## src/rtl/ctrl_seq_pkg.sv

```systemverilog
// Shared types and constants for the control sequencer: FSM state encoding,
// legal control codes, the reset code and the code legality check.
package ctrl_seq_pkg;

  typedef enum logic [1:0] {
    ST_IDLE   = 2'd0,
    ST_APPLY  = 2'd1,
    ST_SETTLE = 2'd2,
    ST_RESP   = 2'd3
  } state_t;

  localparam logic [3:0] CODE_ENABLE  = 4'b0001;
  localparam logic [3:0] CODE_DISABLE = 4'b0010;
  localparam logic [3:0] CODE_LOCK    = 4'b0011;
  localparam logic [3:0] CODE_RESET   = CODE_DISABLE;

  function automatic logic code_is_valid(input logic [3:0] code);
    return (code == CODE_ENABLE) || (code == CODE_DISABLE) || (code == CODE_LOCK);
  endfunction

endpackage

```

## src/rtl/ctrl_code_decode.sv

```systemverilog
// Pure combinational decode of the registered control code into the
// enable_all / lock_on strobes; any other code decodes to false/false.
module ctrl_code_decode
  import ctrl_seq_pkg::*;
(
  input  logic [3:0] i_code,
  output logic       o_enable_all,
  output logic       o_lock_on
);

  // Code to strobe decode
  always_comb begin
    o_enable_all = 1'b0;
    o_lock_on    = 1'b0;
    case (i_code)
      CODE_ENABLE: o_enable_all = 1'b1;
      CODE_LOCK:   o_lock_on    = 1'b1;
      default: begin
        o_enable_all = 1'b0;
        o_lock_on    = 1'b0;
      end
    endcase
  end

endmodule

```

## src/rtl/control_sequencer.sv

```systemverilog
// Command-driven control code sequencer with settle delay and sticky lock.
// Optional rejected-command counter enabled by macro CTRL_SEQ_ERR_CNT_EN.
module control_sequencer
  import ctrl_seq_pkg::*;
#(
  parameter int unsigned SETTLE_CYCLES = 4
) (
  input  logic       clk,
  input  logic       rst,
  input  logic       cmd_valid,
  input  logic [3:0] cmd_code,
  output logic       cmd_ready,
  output logic       resp_valid,
  output logic       resp_err,
  input  logic       resp_ready,
  output logic [3:0] control_signal,
  output logic       enable_all,
  output logic       lock_on,
  output logic       busy,
  output logic [7:0] err_count
);

  localparam logic [3:0] SETTLE_LOAD = 4'(SETTLE_CYCLES);

  state_t     r_state;
  state_t     w_next_state;
  logic [3:0] r_code;
  logic [3:0] r_ctrl;
  logic [3:0] r_settle_cnt;
  logic       r_resp_err;
  logic       w_accept;
  logic       w_reject;
  logic       w_noop;
  logic       w_enable_all;
  logic       w_lock_on;

  ctrl_code_decode u_decode (
    .i_code       (r_ctrl),
    .o_enable_all (w_enable_all),
    .o_lock_on    (w_lock_on)
  );

  assign w_accept = cmd_valid && (r_state == ST_IDLE);
  // APPLY is the single evaluation cycle for every accepted command; the lock
  // is sampled from the live control code, which cannot change before APPLY.
  assign w_reject = !code_is_valid(r_code) || w_lock_on;
  assign w_noop   = (r_code == r_ctrl);

  // State register
  always_ff @(posedge clk or posedge rst) begin
    if (rst) begin
      r_state <= ST_IDLE;
    end else begin
      r_state <= w_next_state;
    end
  end

  // Next-state logic
  always_comb begin
    w_next_state = r_state;
    case (r_state)
      ST_IDLE: begin
        if (cmd_valid) w_next_state = ST_APPLY;
        else           w_next_state = ST_IDLE;
      end
      ST_APPLY: begin
        if (w_reject || w_noop) w_next_state = ST_RESP;
        else                    w_next_state = ST_SETTLE;
      end
      ST_SETTLE: begin
        if (r_settle_cnt <= 4'd1) w_next_state = ST_RESP;
        else                      w_next_state = ST_SETTLE;
      end
      ST_RESP: begin
        if (resp_ready) w_next_state = ST_IDLE;
        else            w_next_state = ST_RESP;
      end
      default: w_next_state = ST_IDLE;
    endcase
  end

  // Command capture, control code, settle counter and response status
  always_ff @(posedge clk or posedge rst) begin
    if (rst) begin
      r_code       <= 4'd0;
      r_ctrl       <= CODE_RESET;
      r_settle_cnt <= 4'd0;
      r_resp_err   <= 1'b0;
    end else begin
      case (r_state)
        ST_IDLE: begin
          if (w_accept) r_code <= cmd_code;
          r_resp_err <= 1'b0;
        end
        ST_APPLY: begin
          r_resp_err <= w_reject;
          if (!w_reject && !w_noop) begin
            r_ctrl       <= r_code;
            r_settle_cnt <= SETTLE_LOAD;
          end
        end
        ST_SETTLE: begin
          if (r_settle_cnt != 4'd0) r_settle_cnt <= r_settle_cnt - 4'd1;
        end
        ST_RESP: begin
          if (resp_ready) r_resp_err <= 1'b0;
        end
        default: begin
          r_settle_cnt <= 4'd0;
          r_resp_err   <= 1'b0;
        end
      endcase
    end
  end

`ifdef CTRL_SEQ_ERR_CNT_EN
  logic [7:0] r_err_count;

  // Saturating count of rejected commands
  always_ff @(posedge clk or posedge rst) begin
    if (rst) begin
      r_err_count <= 8'd0;
    end else if ((r_state == ST_APPLY) && w_reject && (r_err_count != 8'hFF)) begin
      r_err_count <= r_err_count + 8'd1;
    end else begin
      r_err_count <= r_err_count;
    end
  end

  assign err_count = r_err_count;
`else
  assign err_count = 8'd0;
`endif

  assign cmd_ready      = (r_state == ST_IDLE);
  assign busy           = (r_state != ST_IDLE);
  assign resp_valid     = (r_state == ST_RESP);
  assign resp_err       = r_resp_err;
  assign control_signal = r_ctrl;
  assign enable_all     = w_enable_all;
  assign lock_on        = w_lock_on;

endmodule

```

## config.mk

```make
export PLATFORM = ihp-sg13g2
export DESIGN_NAME = control_sequencer
export DESIGN_NICKNAME = d
export VERILOG_FILES = /design/src/rtl/ctrl_seq_pkg.sv /design/src/rtl/ctrl_code_decode.sv /design/src/rtl/control_sequencer.sv
export SDC_FILE = /design/constraint.sdc
export NUM_CORES = 1
export LEC_CHECK = 0
export ABC_AREA = 1
export BUFFER_PORTS_ARGS = -buffer_cell sg13g2_buf_4
export CAP_MARGIN = 20
export CORE_AREA = 20 20 83 86
export CTS_BUF_LIST = sg13g2_buf_4
export DETAILED_ROUTE_END_ITERATION = 7
export DIE_AREA = 0 0 103 106
export PLACE_DENSITY = 0.6
export REMOVE_ABC_BUFFERS = 1
export SKIP_LAST_GASP = 1
export SYNTH_ARGS = -nofsm -noshare
export SYNTH_HDL_FRONTEND = slang
export SYNTH_SLANG_ARGS = --single-unit
export TNS_END_PERCENT = 100
```

## constraint.sdc

```tcl
create_clock -name clk -period 1.65 [get_ports clk]
set_input_delay 0.165 -clock clk [delete_from_list [all_inputs] [get_ports clk]]
set_output_delay 0.165 -clock clk [all_outputs]
set_load 0.02 [all_outputs]
```

==> impl_metrics.ini, run 1 <==
[sta]
layout_setup_ws_ns = 0.621
rsz0062_at_grt = false
fmax_mhz = 972
finalCritPeriodShare_pct = 62.4
final_max_slew_viol_count = 0
fin_skew_ns = 0.00309
worst_slew_pin_slew_ns = 0.221
setup_viol = 0
period_minus_slack_ns = 1.03
relSlewSlack_pct = 91.2
drv_fanout = 0
hold_viol = 0
final.setup.tns_ns = 0

[synth]
synth-simple-area-share_pct = 26.1
synth_top_area_share_pct = 50.3
synth_flop_cell = dfrbpq_1
synth_comb_area_leader = simple AND/OR/NAND/NOR gates
synthTopCellsByCount = nand2_1 (17), dfrbpq_1 (15), inv_1 (12)
synth_compound_area_share_pct = 5.22
muxShareOfSynthArea_pct = 3.73
syn-instance-count = 98
ys_warn_count = 1
ys_ff_latch = 15
synth-seq-area-share_pct = 50.3
syn_area_per_cell_sq_um = 14.9
yosysUniqueCellTypes = 23
yosysTopAreaCell = dfrbpq_1
yosysMostFrequentCell = nand2_1
synth_area_sq_um = 1460
ys_top_cells_by_area = dfrbpq_1 (50%), nand2_1 (8.4%), nor2_1 (5.0%)
synth_xor_area_share_pct = 3.98

[outcome]
status = complete, no violations

[clock_tree]
cts_tree = done
cts.htree.levels = 2
clkTransAtPathRegs_ns = 0.04
cts_root_buffer = buf_4
cts_buffers = 5
cts_buffer_depth = 2
insertion_delay_ns = 0.19
cts_hold_buf = 0
post-cts-setup-buffers = 0
cts.sinks = 15
post_cts_resized = 0

[cells_and_area]
fill_cells = 239
design_area_sq_um = 1780
seqCellArea_sq_um = 735
multiInputGateArea_sq_um = 570
areaGrowthSynthToFinish_pct = 21.7
utilization_pct = 47.1
final_nets = 130
drive_gt1_share_pct = 24.0
diodes = 0

[die]
io_pins = 26
start_util_pct = 38.7
nWellTaps = 0
fp-row-count = 16
core_area_sq_um = 3770
dieWidth_um = 103
dieArea_sq_um = 10900
die_y_um = 106

[detailed_routing]
num_vias = 619
firstDrtPassIters = 3
route.antenna.remaining_nets = 0
viasPerCell = 5.12
drc = 0
postRouteWirelength_mm = 2.59
first_iter_violations = 27
wl_per_cell_um = 21.4

[power]
ir_worst_vdd_mv = 4.02
power_mw = 1.50
p_leak_nw = 133
power_density_nw_per_um2 = 842

[critical_path]
slowest_stage = dfrbpq_1
cp-end-kind = flip-flop
worst_ep_required_time_ns = 1.72
cp_max_fo = 7
worstPathCellList = xor2_1, nor2_1, nand2_1, nand3_1, buf_1, nand2_2, nand2_1, nand2_1
path_common_cell = nand2_1
cpPeakStageDelay_ns = 0.22
worstSetupPathType = flip-flop to flip-flop
worst_setup_path_start_kind = flip-flop
cp_data_arrival_time_ns = 1.10

[worst_hold_path]
worstHoldPathType = primary input to flip-flop

[job]
maxCapViolCount = 0

[global_route]
antenna_found_initial = 0
first_global_vias = 683
grt_overflow = 0
grt_use_total_pct = 3.74
grt_pass1_wl_mm = 4.18
grt_start_max_net_pins = 9

[place]
dp_hpwl_mm = 2.08
dpl-instance-area_sq_um = 1700
dp_slack_ns = 0.614
finalWeightedCongestion = 0.505
io_buffers = 17
report_power, final:
group | switching (mW) | total (mW) | internal [mW]
logic | 0.283 | 0.529 | 0.246
registers | 0.0844 | 0.766 | 0.682
clock network | 0.0892 | 0.202 | 0.113
metrics by stage:
stage / cells / hold WS [ns]
after floorplan: 96 / 0.279
after global placement: 115 / 0.286
after detailed placement: 115 / 0.284
after CTS: 121 / 0.158
after global routing: 121 / 0.157
final: 121 / 0.165
flip-flops by register name, indices dropped and copies added, names as in the netlist:
signal,count
r_state,2
control_signal,4
resp_err,1
r_settle_cnt,4
r_code,4
kinds of logic (layout without fill, tap and decap cells):
logic type | count (synthesis) | in the layout
xor+xnor | 4 | 4
simple gates | 45 | 45
compound gates | 8 | 8
buf+inv | 22 | 38
other cells | 1 | 8
flops | 15 | 15
mux | 3 | 3
worst paths after layout:
kind,slack (ns),depth (start not counted),end,start
max,0.62,8,r_settle_cnt[2]$_DFFE_PP0P_,control_signal[3]$_DFFE_PP0P_
min,0.17,3,r_code[0]$_DFFE_PP0P_,cmd_code[0]
max reg2reg,0.62,8,r_settle_cnt[2]$_DFFE_PP0P_,control_signal[3]$_DFFE_PP0P_
min reg2reg,0.30,2,resp_err$_DFFE_PP0P_,resp_err$_DFFE_PP0P_
max in group asynchronous,1.01,3,control_signal[0]$_DFFE_PP0P_,rst
min in group asynchronous,0.35,2,resp_err$_DFFE_PP0P_,rst
layer usage:
layer / routed length [um] / part of all wire, % / vias up / global-route usage, %
Metal1: - / - / 347 / -
Metal3: 1250 / 48 / 0 / 6.48
Metal5: 0 / 0 / - / 0
Metal2: 1330 / 52 / 272 / 8.78
Metal4: 0 / 0 / 0 / 0
cell usage in the layout (no fill, tap or decap), drive strengths merged:
master  Yosys  layout
nor2b       2       2
dfrbpq     15      15
nand3b      1       1
nand2b      1       1
nand2      20      20
buf         9      24
nand4       1       1
nor2       12      12
inv        13      14
xor2        3       3
xnor2       1       1
mux2        3       3
a21oi       3       3
a21o        1       1
nor3        3       3
o21ai       4       4
tielo       1       8
nand3       5       5
critical path, delay by kind of cell, from the launching register on:
kind	cells	cell delay [ns]
simple gates	6	0.41
flops	1	0.22
buf+inv	1	0.16
xor+xnor	1	0.12
area by class of cell:
type | count | share of cell area [%]
Multi-Input combinational cell | 60 | 32.0
Clock inverter | 1 | 0.306
Clock buffer | 5 | 4.08
Inverter | 13 | 4.29
Sequential cell | 15 | 41.3
Timing Repair Buffer | 19 | 14.7
Tie cell | 8 | 3.27
No activity file was read; power rests on OpenSTA's default activity.
==> run 2, diff against run 1 <==
--- a/config.mk
+++ b/config.mk
@@ -5,14 +5,14 @@
 export SDC_FILE = /design/constraint.sdc
 export NUM_CORES = 1
 export LEC_CHECK = 0
-export ABC_AREA = 1
+export ABC_AREA = 0
 export BUFFER_PORTS_ARGS = -buffer_cell sg13g2_buf_4
 export CAP_MARGIN = 20
 export CORE_AREA = 20 20 83 86
 export CTS_BUF_LIST = sg13g2_buf_4
 export DETAILED_ROUTE_END_ITERATION = 7
 export DIE_AREA = 0 0 103 106
-export PLACE_DENSITY = 0.6
+export PLACE_DENSITY = 0.59
 export REMOVE_ABC_BUFFERS = 1
 export SKIP_LAST_GASP = 1
 export SYNTH_ARGS = -nofsm -noshare
==> constraint.sdc (replaced) <==
create_clock -name clk -period 1.1 [get_ports clk]
set_input_delay 0.11 -clock clk [delete_from_list [all_inputs] [get_ports clk]]
set_output_delay 0.11 -clock clk [all_outputs]
set_load 0.02 [all_outputs]
==> impl_metrics.ini, run 2 <==
[outcome]
status = complete, no violations

[detailed_routing]
drc = 0
firstDrtPassIters = 4
viasPerCell = 5.27
wl_per_cell_um = 22.7
first_iter_violations = 34
num_vias = 595
postRouteWirelength_mm = 2.57
route.antenna.remaining_nets = 0

[cells_and_area]
layout_common_cells = buf_4 (22), dfrbpq_1 (15), inv_1 (9)
final_nets = 122
final_common_cell = buf_4
diodes = 0
areaGrowthSynthToFinish_pct = 25.7
drive_gt1_share_pct = 23.0
final_cells = 113

[sta]
period_minus_slack_ns = 0.995
final.setup.tns_ns = 0
fmax_mhz = 1010
fin_skew_ns = 0.00356
relSlewSlack_pct = 91.5
finalCritPeriodShare_pct = 90.4
final_max_slew_viol_count = 0
drv_fanout = 0
hold_viol = 0
setup_viol = 0
rsz0062_at_grt = false
worst_slew_pin_slew_ns = 0.212

[clock_tree]
cts_buffers = 5
clkTransAtPathRegs_ns = 0.04
cts.htree.levels = 2
cts_buffer_depth = 2
insertion_delay_ns = 0.18
cts_root_buffer = buf_4
cts.sinks = 15
post_cts_resized = 0
cts_tree = done

[die]
fp-row-count = 16
core_area_sq_um = 3770
die_y_um = 106
dieArea_sq_um = 10900
nWellTaps = 0
dieWidth_um = 103
io_pins = 26
start_util_pct = 37.6

[place]
finalWeightedCongestion = 0.512
io_buffers = 17
dp.cells = 106
dp_hpwl_mm = 2.09

[synth]
synth_flop_cell = dfrbpq_1
yosysTopAreaCell = dfrbpq_1
synthTopCellsByCount = dfrbpq_1 (15), buf_1 (8), inv_1 (8)
ys_warn_count = 1
ys_ff_latch = 15
syn_area_per_cell_sq_um = 16.7
synth_area_sq_um = 1420
synth-seq-area-share_pct = 51.7
yosysMostFrequentCell = dfrbpq_1
syn-instance-count = 85
synth_top_area_share_pct = 51.7
yosysUniqueCellTypes = 24
ys_top_cells_by_area = dfrbpq_1 (52%), mux2_1 (7.7%), buf_1 (4.1%)

[power]
ir_worst_vdd_mv = 5.37
p_leak_nw = 132
power_density_nw_per_um2 = 1230

[critical_path]
worst_ep_required_time_ns = 1.17
cp-end-kind = flip-flop
cp_data_arrival_time_ns = 1.06
worst_setup_path_start_kind = flip-flop
worstSetupPathType = flip-flop to flip-flop
cp_max_fo = 5

[job]
maxCapViolCount = 0

[global_route]
grt_overflow = 0
grt_use_total_pct = 3.57
antenna_found_initial = 0
grt_start_max_net_pins = 9
grt_pass1_wl_mm = 4.03
first_global_vias = 639

[worst_hold_path]
worstHoldPathType = primary input to flip-flop
==> run 2: what timing repair did <==
item                                   in CTS  in global routing
setup endpoints to repair                   0                  3
hold buffers                                0                  0
endpoints found under the hold margin       0                  0
setup buffers                               0                  1
==> run 2: routing by layer <==
layer / global-route usage (%) / wire, um / vias up / share of wire [%]
Metal5: 0 / 0 / - / 0
Metal1: - / - / 335 / -
Metal3: 5.79 / 1130 / 0 / 44
Metal2: 8.97 / 1440 / 260 / 56
Metal4: 0 / 0 / 0 / 0
==> run 2: path summary, 6_finish.rpt <==
kind / startpoint / to / slack, ns / cells after the start
worst max-delay path: control_signal[1]$_DFFE_PP1P_ / control_signal[0]$_DFFE_PP0P_ / 0.11 / 5
worst min-delay path: resp_ready / r_state[1]$_DFF_PP0_ / 0.09 / 2
worst max register to register: control_signal[1]$_DFFE_PP1P_ / control_signal[0]$_DFFE_PP0P_ / 0.11 / 5
worst min register to register: resp_err$_DFFE_PP0P_ / resp_err$_DFFE_PP0P_ / 0.29 / 2
max in group asynchronous: rst / r_settle_cnt[3]$_DFFE_PP0P_ / 0.58 / 3
min in group asynchronous: rst / r_state[1]$_DFF_PP0_ / 0.30 / 2
==> run 2: cells by family after synthesis <==
group / Yosys count / share of synthesized area [%]
buffers and inverters: 16 / 7.15
AOI/OAI and AO/OA: 8 / 5.87
other: 1 / 0.511
muxes: 7 / 9.07
DFF: 15 / 51.7
xor gates and xnor gates: 4 / 4.09
and+or+nand+nor: 34 / 21.6
==> run 2: layout make-up <==
class	instances	area (sq um)
Clock buffer	5	72.6
Clock inverter	1	5.44
Fill cell	235	1990
Inverter	8	43.5
Multi-Input combinational cell	53	577
Sequential cell	15	735
Tie cell	8	58.1
Timing Repair Buffer	23	294
==> run 2: where the power goes <==
part | total, mW | switching (mW) | internal, mW
clock | 0.291 | 0.123 | 0.169
sequential | 1.15 | 0.127 | 1.02
combinational | 0.756 | 0.351 | 0.405
total | 2.20 | 0.601 | 1.59
==> run 2: through the flow <==
step / instance area (sq um) / power [mW] / hold WS [ns] / worst slack, ns / utilization [%]
global route: 1790 / 2.33 / 0.0915 / 0.0234 / 47.3
floorplan: 1410 / 1.62 / 0.185 / 0.127 / -
CTS: 1780 / 2.20 / 0.0922 / 0.0754 / 47.1
global placement: 1700 / 1.91 / 0.282 / 0.0892 / 45.0
detailed placement: 1700 / 1.91 / 0.273 / 0.0848 / 45.0
finish: 1790 / 2.20 / 0.0915 / 0.105 / 47.3
==> run 2: worst max-delay path: stages (launching register included) <==
cell and delay, ns:
dfrbpq_1 0.23, nor2b_1 0.07, a221oi_1 0.22, buf_2 0.15, nand2_2 0.07, mux2_2 0.15
==> run 3, diff against run 2 <==
--- a/config.mk
+++ b/config.mk
@@ -8,13 +8,16 @@
 export ABC_AREA = 0
 export BUFFER_PORTS_ARGS = -buffer_cell sg13g2_buf_4
 export CAP_MARGIN = 20
-export CORE_AREA = 20 20 83 86
+export CELL_PAD_IN_SITES_DETAIL_PLACEMENT = 0
+export CELL_PAD_IN_SITES_GLOBAL_PLACEMENT = 2
+export CORE_MARGIN = 20
+export CORE_UTILIZATION = 33
 export CTS_BUF_LIST = sg13g2_buf_4
 export DETAILED_ROUTE_END_ITERATION = 7
-export DIE_AREA = 0 0 103 106
-export PLACE_DENSITY = 0.59
+export PLACE_DENSITY = 0.8
 export REMOVE_ABC_BUFFERS = 1
 export SKIP_LAST_GASP = 1
+export SLEW_MARGIN = 20
 export SYNTH_ARGS = -nofsm -noshare
 export SYNTH_HDL_FRONTEND = slang
 export SYNTH_SLANG_ARGS = --single-unit
==> impl_metrics.ini, run 3 (synthesis gave the netlist of run 2 again) <==
[outcome]
status = complete, no violations

[sta]
drv_fanout = 0
layout_setup_ws_ns = 0.147
finalCritPeriodShare_pct = 86.6
worst_slew_pin_slew_ns = 0.236
period_minus_slack_ns = 0.953
fmax_mhz = 1050
final_max_slew_viol_count = 0
final.setup.tns_ns = 0
setup_viol = 0
holdWs_ns = 0.0854
relSlewSlack_pct = 90.6
rsz0062_at_grt = false
hold_viol = 0
fin_skew_ns = 0.00259

[global_route]
grt_overflow = 0
grt_pass1_wl_mm = 4.10
grt_use_total_pct = 3.58
antenna_found_initial = 0
grt_start_max_net_pins = 9
first_global_vias = 687

[critical_path]
cp-end-kind = flip-flop
cp_num_buf_inv = 0
worstSetupPathType = flip-flop to flip-flop
cp_data_arrival_time_ns = 1.02
worst_ep_required_time_ns = 1.16
worstPathCellList = nand2b_1, nor3_1, mux2_1, nand2b_1
path_delay_family = simple AND/OR/NAND/NOR gates
slowest_stage = dfrbpq_1
worst_setup_path_start_kind = flip-flop
cpPeakStageDelay_ns = 0.26
path_common_cell = nand2b_1
cp_max_fo = 8

[die]
start_util_pct = 36.0
core_area_sq_um = 3950
die_y_um = 106
fp-row-count = 16
dieWidth_um = 106
dieArea_sq_um = 11200
io_pins = 26
nWellTaps = 0

[power]
ir_worst_vdd_mv = 8.52
power_density_nw_per_um2 = 1230
p_leak_nw = 146

[detailed_routing]
drc = 0
route.antenna.remaining_nets = 0
num_vias = 610
postRouteWirelength_mm = 2.50
first_iter_violations = 12
firstDrtPassIters = 4
viasPerCell = 5.50
wl_per_cell_um = 22.5

[cells_and_area]
layout_common_cells = buf_4 (22), dfrbpq_1 (15), inv_1 (9)
fill_cells = 239
final_common_cell = buf_4
final_nets = 120
drive_gt1_share_pct = 23.4
areaGrowthSynthToFinish_pct = 25.7
diodes = 0

[clock_tree]
cts.sinks = 15
cts_root_buffer = buf_4
cts_buffer_depth = 2
cts_buffers = 5
cts_tree = done
insertion_delay_ns = 0.18
cts.htree.levels = 2
clkTransAtPathRegs_ns = 0.04
cts_hold_buf = 0

[place]
io_buffers = 17
dp_slack_ns = 0.0519
dp_hpwl_mm = 2.04
finalWeightedCongestion = 0.510

[job]
maxCapViolCount = 0

[worst_hold_path]
worstHoldPathType = primary input to flip-flop
==> run 3: worst paths after layout <==
kind / from / endpoint / slack [ns] / cells after the start
min reg2reg: resp_err$_DFFE_PP0P_ / resp_err$_DFFE_PP0P_ / 0.30 / 2
max in group asynchronous: rst / r_settle_cnt[2]$_DFFE_PP0P_ / 0.65 / 3
min: resp_ready / r_state[1]$_DFF_PP0_ / 0.09 / 2
max: r_state[1]$_DFF_PP0_ / r_settle_cnt[2]$_DFFE_PP0P_ / 0.15 / 4
max reg2reg: r_state[1]$_DFF_PP0_ / r_settle_cnt[2]$_DFFE_PP0P_ / 0.15 / 4
min in group asynchronous: rst / resp_err$_DFFE_PP0P_ / 0.33 / 2
==> run 3: layout make-up <==
class / count / area [sq um] / share of cell area, %
Sequential cell: 15 / 735 / 41.2
Timing Repair Buffer: 21 / 294 / 16.5
Inverter: 8 / 43.5 / 2.44
Tie cell: 8 / 58.1 / 3.25
Clock buffer: 5 / 72.6 / 4.07
Multi-Input combinational cell: 53 / 577 / 32.3
Clock inverter: 1 / 5.44 / 0.305
==> run 3: what timing repair did <==
item / in CTS / in global routing
resized for setup: 0 / 0
setup endpoints to repair: 0 / 4
hold endpoints to repair: 0 / 0
setup buffers: 0 / 1
==> run 3: through the flow <==
stage          area, sq um  instances  total power [mW]  util, %
6_report              1790        111              2.19     45.2
5_1_grt               1790        111              2.35     45.2
3_3_place_gp          1700        104              1.90     43.0
2_1_floorplan         1410         84              1.62        -
3_5_place_dp          1700        104              1.90     43.0
4_1_cts               1780        110              2.20     45.0
==> run 3: power breakdown <==
part | switching (mW) | internal, mW
clock network | 0.127 | 0.169
registers | 0.142 | 1.02
logic | 0.332 | 0.398
==> run 3: metal layers <==
| layer | vias to the layer above | global-route usage, % | wire [um] | share of wire, % |
|---|---|---|---|---|
| Metal1 | 333 | - | - | - |
| Metal2 | 273 | 8.88 | 1300 | 52 |
| Metal3 | 4 | 5.82 | 1190 | 47 |
| Metal4 | 0 | 0 | 10 | 0.40 |
| Metal5 | - | 0 | 0 | 0 |
